==> src/rtl/gpr_file_sb_if.sv <==
// Register-file bus: writeback, two read ports, destination reservation and busy flags.
interface gpr_file_sb_if #(
  parameter int unsigned DATA_W = 32,
  parameter int unsigned ADDR_W = 5
);
  logic              we;
  logic [ADDR_W-1:0] waddr;
  logic [DATA_W-1:0] wdata;
  logic [ADDR_W-1:0] raddr_a;
  logic [DATA_W-1:0] rdata_a;
  logic [ADDR_W-1:0] raddr_b;
  logic [DATA_W-1:0] rdata_b;
  logic              rsv_en;
  logic [ADDR_W-1:0] rsv_addr;
  logic              busy_a;
  logic              busy_b;
  logic              busy_any;

  modport master (
    output we, waddr, wdata, raddr_a, raddr_b, rsv_en, rsv_addr,
    input  rdata_a, rdata_b, busy_a, busy_b, busy_any
  );

  modport slave (
    input  we, waddr, wdata, raddr_a, raddr_b, rsv_en, rsv_addr,
    output rdata_a, rdata_b, busy_a, busy_b, busy_any
  );
endinterface

==> src/rtl/gpr_file_sb.sv <==
// Parametrised GPR file with write-to-read bypass, optional registered read
// and a per-register busy scoreboard for pending writebacks.
module gpr_file_sb #(
  parameter int unsigned DATA_W   = 32,
  parameter int unsigned ADDR_W   = 5,
  parameter bit          ZERO_REG = 1'b1,
  parameter bit          READ_REG = 1'b0
) (
  input  logic           clk,
  input  logic           rst_n,
  gpr_file_sb_if.slave   bus
);

  localparam int unsigned DEPTH = 1 << ADDR_W;

  logic [DATA_W-1:0] regs_q [DEPTH];
  logic [DEPTH-1:0]  busy_q;
  logic [DEPTH-1:0]  busy_d;
  logic [DATA_W-1:0] rd_a_c;
  logic [DATA_W-1:0] rd_b_c;
  logic              wr_ok_c;

  assign wr_ok_c = bus.we && !(ZERO_REG && (bus.waddr == '0));

  // Register array; a write pending in a reset cycle is lost.
  always_ff @(posedge clk or negedge rst_n) begin
    if (!rst_n) begin
      regs_q <= '{default: '0};
    end else if (wr_ok_c) begin
      regs_q[bus.waddr] <= bus.wdata;
    end
  end

  // Read port A with bypass; hardwired zero takes priority.
  always_comb begin
    rd_a_c = regs_q[bus.raddr_a];
    if (bus.we && (bus.waddr == bus.raddr_a)) begin
      rd_a_c = bus.wdata;
    end
    if (ZERO_REG && (bus.raddr_a == '0)) begin
      rd_a_c = '0;
    end
  end

  always_comb begin
    rd_b_c = regs_q[bus.raddr_b];
    if (bus.we && (bus.waddr == bus.raddr_b)) begin
      rd_b_c = bus.wdata;
    end
    if (ZERO_REG && (bus.raddr_b == '0)) begin
      rd_b_c = '0;
    end
  end

  if (READ_REG) begin : g_rd_reg
    logic [DATA_W-1:0] rdata_a_q;
    logic [DATA_W-1:0] rdata_b_q;

    always_ff @(posedge clk or negedge rst_n) begin
      if (!rst_n) begin
        rdata_a_q <= '0;
        rdata_b_q <= '0;
      end else begin
        rdata_a_q <= rd_a_c;
        rdata_b_q <= rd_b_c;
      end
    end

    assign bus.rdata_a = rdata_a_q;
    assign bus.rdata_b = rdata_b_q;
  end else begin : g_rd_comb
    assign bus.rdata_a = rd_a_c;
    assign bus.rdata_b = rd_b_c;
  end

  // Reservation is applied after the writeback clear so a new pending write wins.
  always_comb begin
    busy_d = busy_q;
    if (bus.we) begin
      busy_d[bus.waddr] = 1'b0;
    end
    if (bus.rsv_en) begin
      busy_d[bus.rsv_addr] = 1'b1;
    end
    if (ZERO_REG) begin
      busy_d[0] = 1'b0;
    end
  end

  always_ff @(posedge clk or negedge rst_n) begin
    if (!rst_n) begin
      busy_q <= '0;
    end else begin
      busy_q <= busy_d;
    end
  end

  assign bus.busy_a   = busy_q[bus.raddr_a] & ~(bus.we & (bus.waddr == bus.raddr_a));
  assign bus.busy_b   = busy_q[bus.raddr_b] & ~(bus.we & (bus.waddr == bus.raddr_b));
  assign bus.busy_any = |busy_q;

endmodule
==> src/flat_wrapper.sv <==
// flat-port wrapper written by rule: the top's interface ports become plain ports
module gpr_file_sb_flat 
#(
  parameter int unsigned DATA_W   = 32,
  parameter int unsigned ADDR_W   = 5,
  parameter bit          ZERO_REG = 1'b1,
  parameter bit          READ_REG = 1'b0
)
  (clk, rst_n, bus_we, bus_waddr, bus_wdata, bus_raddr_a, bus_raddr_b, bus_rsv_en, bus_rsv_addr, bus_rdata_a, bus_rdata_b, bus_busy_a, bus_busy_b, bus_busy_any);
  gpr_file_sb_if #(.DATA_W(DATA_W), .ADDR_W(ADDR_W)) bus_i ();
  input  logic clk;
  input  logic rst_n;
  input wire logic [$bits(bus_i.we)-1:0] bus_we;
  input wire logic [$bits(bus_i.waddr)-1:0] bus_waddr;
  input wire logic [$bits(bus_i.wdata)-1:0] bus_wdata;
  input wire logic [$bits(bus_i.raddr_a)-1:0] bus_raddr_a;
  input wire logic [$bits(bus_i.raddr_b)-1:0] bus_raddr_b;
  input wire logic [$bits(bus_i.rsv_en)-1:0] bus_rsv_en;
  input wire logic [$bits(bus_i.rsv_addr)-1:0] bus_rsv_addr;
  output wire logic [$bits(bus_i.rdata_a)-1:0] bus_rdata_a;
  output wire logic [$bits(bus_i.rdata_b)-1:0] bus_rdata_b;
  output wire logic [$bits(bus_i.busy_a)-1:0] bus_busy_a;
  output wire logic [$bits(bus_i.busy_b)-1:0] bus_busy_b;
  output wire logic [$bits(bus_i.busy_any)-1:0] bus_busy_any;
  assign bus_i.we = bus_we;
  assign bus_i.waddr = bus_waddr;
  assign bus_i.wdata = bus_wdata;
  assign bus_i.raddr_a = bus_raddr_a;
  assign bus_i.raddr_b = bus_raddr_b;
  assign bus_i.rsv_en = bus_rsv_en;
  assign bus_i.rsv_addr = bus_rsv_addr;
  assign bus_rdata_a = bus_i.rdata_a;
  assign bus_rdata_b = bus_i.rdata_b;
  assign bus_busy_a = bus_i.busy_a;
  assign bus_busy_b = bus_i.busy_b;
  assign bus_busy_any = bus_i.busy_any;
  gpr_file_sb #(.DATA_W(DATA_W), .ADDR_W(ADDR_W), .ZERO_REG(ZERO_REG), .READ_REG(READ_REG)) u_core (.clk(clk), .rst_n(rst_n), .bus(bus_i));
endmodule
==> config.mk <==
export PLATFORM = ihp-sg13g2
export DESIGN_NAME = gpr_file_sb_flat
export DESIGN_NICKNAME = d
export VERILOG_FILES = /design/src/rtl/gpr_file_sb_if.sv /design/src/rtl/gpr_file_sb.sv /design/src/flat_wrapper.sv
export SDC_FILE = /design/constraint.sdc
export NUM_CORES = 2
export LEC_CHECK = 0
export BUFFER_PORTS_ARGS = -buffer_cell sg13g2_buf_4
export CAP_MARGIN = 20
export CORE_AREA = 20 20 454 414
export CTS_BUF_LIST = sg13g2_buf_16
export DETAILED_ROUTE_END_ITERATION = 10
export DIE_AREA = 0 0 474 434
export GPL_ROUTABILITY_DRIVEN = 1
export HOLD_SLACK_MARGIN = 0.06
export PLACE_DENSITY = 0.81
export SKIP_CTS_REPAIR_TIMING = 1
export SLEW_MARGIN = 20
export SYNTH_ARGS = -nofsm -noshare
export SYNTH_HDL_FRONTEND = slang
export SYNTH_SLANG_ARGS = --single-unit
==> constraint.sdc <==
create_clock -name clk -period 1.4 [get_ports clk]
set_input_delay 0.07 -clock clk [delete_from_list [all_inputs] [get_ports clk]]
set_output_delay 0.07 -clock clk [all_outputs]
set_load 0.05 [all_outputs]
==> flow_metrics.py <==
metrics = {
    "cells_and_area": {
        "final_layout_size_suffix_gt1_frac": 0.265,
        "filler_cell_count": 5650,
        "flow.area_growth_from_synthesis_pct": 20.8,
        "antenna_cells_inserted": 0,
        "finalNetCount": 5203,
        "final_cell_area_sq_um": 126000,
        "layout.core_utilization": 0.747,
    },
    "cts": {
        "clock_tree.buffer_depth": 4,
        "worst_skew_pair.late_latency_ns": 0.41,
        "cts_tree": "built",
        "tritoncts.num_buffers": 177,
        "cts.sink_count": 1023,
        "cts.root.buffer_cell": "buf_16",
        "clk_transition_reported_paths_ns": 0.02,
        "cts.htree.levels": 5,
    },
    "power": {
        "p_total_mw": 93.1,
        "cellLeakagePower_nw": 4050,
        "irDropWorstVdd_mv": 12.9,
        "power.density_nw_per_um2": 738,
    },
    "die": {
        "initial_cell_density_of_the_core": 0.619,
        "die_area_sq_um": 206000,
        "fp.coreArea_sq_um": 169000,
        "tapcell.inserted": 0,
        "fp.dieW_um": 474,
        "io-pin-count": 123,
        "standard_cell_row_count": 103,
        "die_h_um": 434,
    },
    "place": {
        "dpl_cell_area_sq_um": 115000,
        "post-dp-hpwl_um": 196000,
        "routability_driven_placement_congestion_ratio": 0.530,
        "buffer_ports.inserted": 122,
    },
    "route": {
        "detailedRoute.firstIterationViolations": 4082,
        "drc": 0,
        "vias": 42900,
        "final_antenna_net_count": 0,
        "routed_wl_um": 275000,
        "detail_route.vias_per_cell": 8.33,
        "firstDrtPassIters": 5,
        "post_drt_wl_per_cell_um": 53.4,
    },
    "setup_path": {
        "crit_path_end_kind": "output port",
        "critPathArrivalTime_ns": 1.76,
        "worstPathMaxFanout": 3,
        "critical_path.slowest_cell": "o21ai_1",
        "crit_family": "multiplexers",
        "ff2ff_setup_slack_ns": 0.59,
        "required_ns": 1.33,
        "max_stage_delay_ns": 0.27,
        "timing_worst_setup_path_type": "register to output port",
        "timing.critical_path.from_type": "register",
        "worstPathCellList": "mux4_1 -> mux2_2 -> or2_1 -> nand3_1 -> o21ai_1 -> buf_2 -> buf_8",
        "worst-path-buf-inv": 2,
    },
    "yosys": {
        "synth.yosys.seq_area_share": 0.480,
        "netlist_top_cells_area": "dfrbpq_1, mux2_1, mux4_1",
        "synthesis.nets": 4124,
        "postSynthAreaPerCell_sq_um": 25.7,
        "post_synthesis_compound_gate_area_fraction": 0.0318,
        "synth.largest_area_cell": "dfrbpq_1",
        "synthesis.instances": 4068,
        "yosys.area.top_type_share": 0.480,
        "largest_family_of_logic_cells_by_synthesized_area": "multiplexers",
        "synth-seq-cells": 1023,
        "multiplexer_fraction_of_the_synthesized_cell_area": 0.378,
        "netlist_top_cells_count": "mux2_1, dfrbpq_1, mux4_1",
        "netlist_area_sq_um": 104000,
        "synth-simple-area-share": 0.0442,
        "synth_most_common_cell": "mux2_1",
        "synth.yosys.warnings": 1,
        "synth_cell_types": 34,
        "synthXorXnorAreaFrac": 0.00139,
        "postSynth.topFlopCell": "dfrbpq_1",
    },
    "grt": {
        "grt_remaining_overflow": 0,
        "grtUsageTotal": 0.163,
        "first_global_vias": 41400,
        "global_route_wire_length_before_repair_um": 376000,
        "number_of_antenna_violations_at_the_first_check_in_global_routing": 0,
        "grt_start_max_net_pins": 17,
    },
    "timing": {
        "layout_worst_path_cycle_share": 1.31,
        "final.setup_skew_ns": 0,
        "tns_ns": -10.76,
        "rsz0062_at_grt": "true",
        "final_period_minus_worst_setup_slack_ns": 1.83,
        "final_setup_violations": 66,
        "fanout_violations": 1,
        "final-max-slew-violation-count": 0,
        "final_critical_path_setup_slack_ns": -0.430,
        "report.final.hold_viol_count": 0,
        "fmax_mhz": 546,
        "timing.max_slew.rel_slack": 0.795,
        "timing_worst_slew_pin_value_ns": 0.515,
    },
    "outcome": {
        "failing_checks": "fanout limit, setup timing",
        "run_status": "finished, violations left",
    },
    "job": {
        "max_cap_viol": 0,
    },
    "worst_hold_path": {
        "hold_class": "primary input to register",
    },
}
path summary, 6_finish.rpt:
check	depth (start not counted)	end	from
min in group asynchronous	3	u_core.regs_q[529]$_DFFE_PN0P_	rst_n
max in group asynchronous	8	u_core.regs_q[277]$_DFFE_PN0P_	rst_n
hold reg to reg	2	u_core.busy_q[25]$_DFF_PN0_	u_core.busy_q[25]$_DFF_PN0_
setup / recovery	7	bus_rdata_a[28]	u_core.regs_q[284]$_DFFE_PN0P_
hold / removal	6	u_core.busy_q[28]$_DFF_PN0_	bus_waddr[4]
setup reg to reg	3	u_core.busy_q[20]$_DFF_PN0_	u_core.busy_q[20]$_DFF_PN0_
cell usage in the layout, fill, tap and decap left out, types with 4 or more instances in the layout:
cell type / instances
or2_1: 19
nor2b_1: 28
a21o_1: 10
and2_1: 13
mux2_2: 4
dfrbpq_1: 668
nand4_1: 5
nand3_1: 64
buf_4: 167
a21oi_1: 13
nor3_2: 17
nand2_1: 108
inv_1: 35
nand3b_1: 8
buf_8: 307
a22oi_1: 68
nor4_1: 8
mux2_1: 1145
o21ai_1: 150
xor2_1: 4
buf_2: 211
nor4_2: 11
nor3_1: 27
xnor2_1: 6
nor2_1: 95
dlygate4sd3_1: 44
mux4_1: 487
a21oi_2: 16
buf_1: 628
nor2b_2: 4
nand2_2: 23
nor2_2: 12
nand2b_1: 94
a221oi_1: 54
buf_16: 229
dfrbpq_2: 355
layout make-up:
type / count / area, sq um / share of cell area
sequential: 1023 / 50800 / 0.402
timing repair buffer: 1409 / 19200 / 0.152
clock inverter: 1 / 5.44 / 0.0000432
clock buffer: 177 / 8030 / 0.0637
inverter: 35 / 192 / 0.00153
multi-input combinational: 2501 / 47900 / 0.380
worst reg2reg max path, stage by stage (launching register included):
cell	delay [ns]
dfrbpq_2	0.20
o21ai_1	0.06
o21ai_1	0.05
dlygate4sd3_1	0.39
per-stage QoR:
step | hold slack (ns) | setup slack [ns] | instances
2_1_floorplan | 0.167 | 0.0167 | 4068
4_1_cts | -0.219 | -0.549 | 4999
3_5_place_dp | 0.283 | -0.396 | 4821
3_3_place_gp | 0.282 | -0.418 | 4818
5_1_grt | 0.112 | -0.553 | 5146
6_report | 0.175 | -0.430 | 5146
power breakdown:
part	internal, mW	total (mW)	switching (mW)
logic	8.58	14.5	5.92
clock network	18.4	27.8	9.40
registers	47.5	50.8	3.33
sequential cells by signal (all words and copies together) (netlist names):
register and flops:
u_core.regs_q 992, u_core.busy_q 31
layer usage:
metal	wire length, um	up-vias	global-route usage
Metal1	-	18800	-
Metal2	126000	21300	0.372
Metal3	124000	2652	0.271
Metal4	23600	59	0.0176
Metal5	404	-	0.0000495
kinds of logic (layout without fill, tap and decap cells):
logic type,after synthesis,after routing
muxes,1636,1636
DFF,1023,1023
buffers and inverters,544,1622
and+or+nand+nor,541,541
AOI/OAI and AO/OA,314,314
xor gates and xnor gates,10,10
No activity file was read; power rests on OpenSTA's default activity.
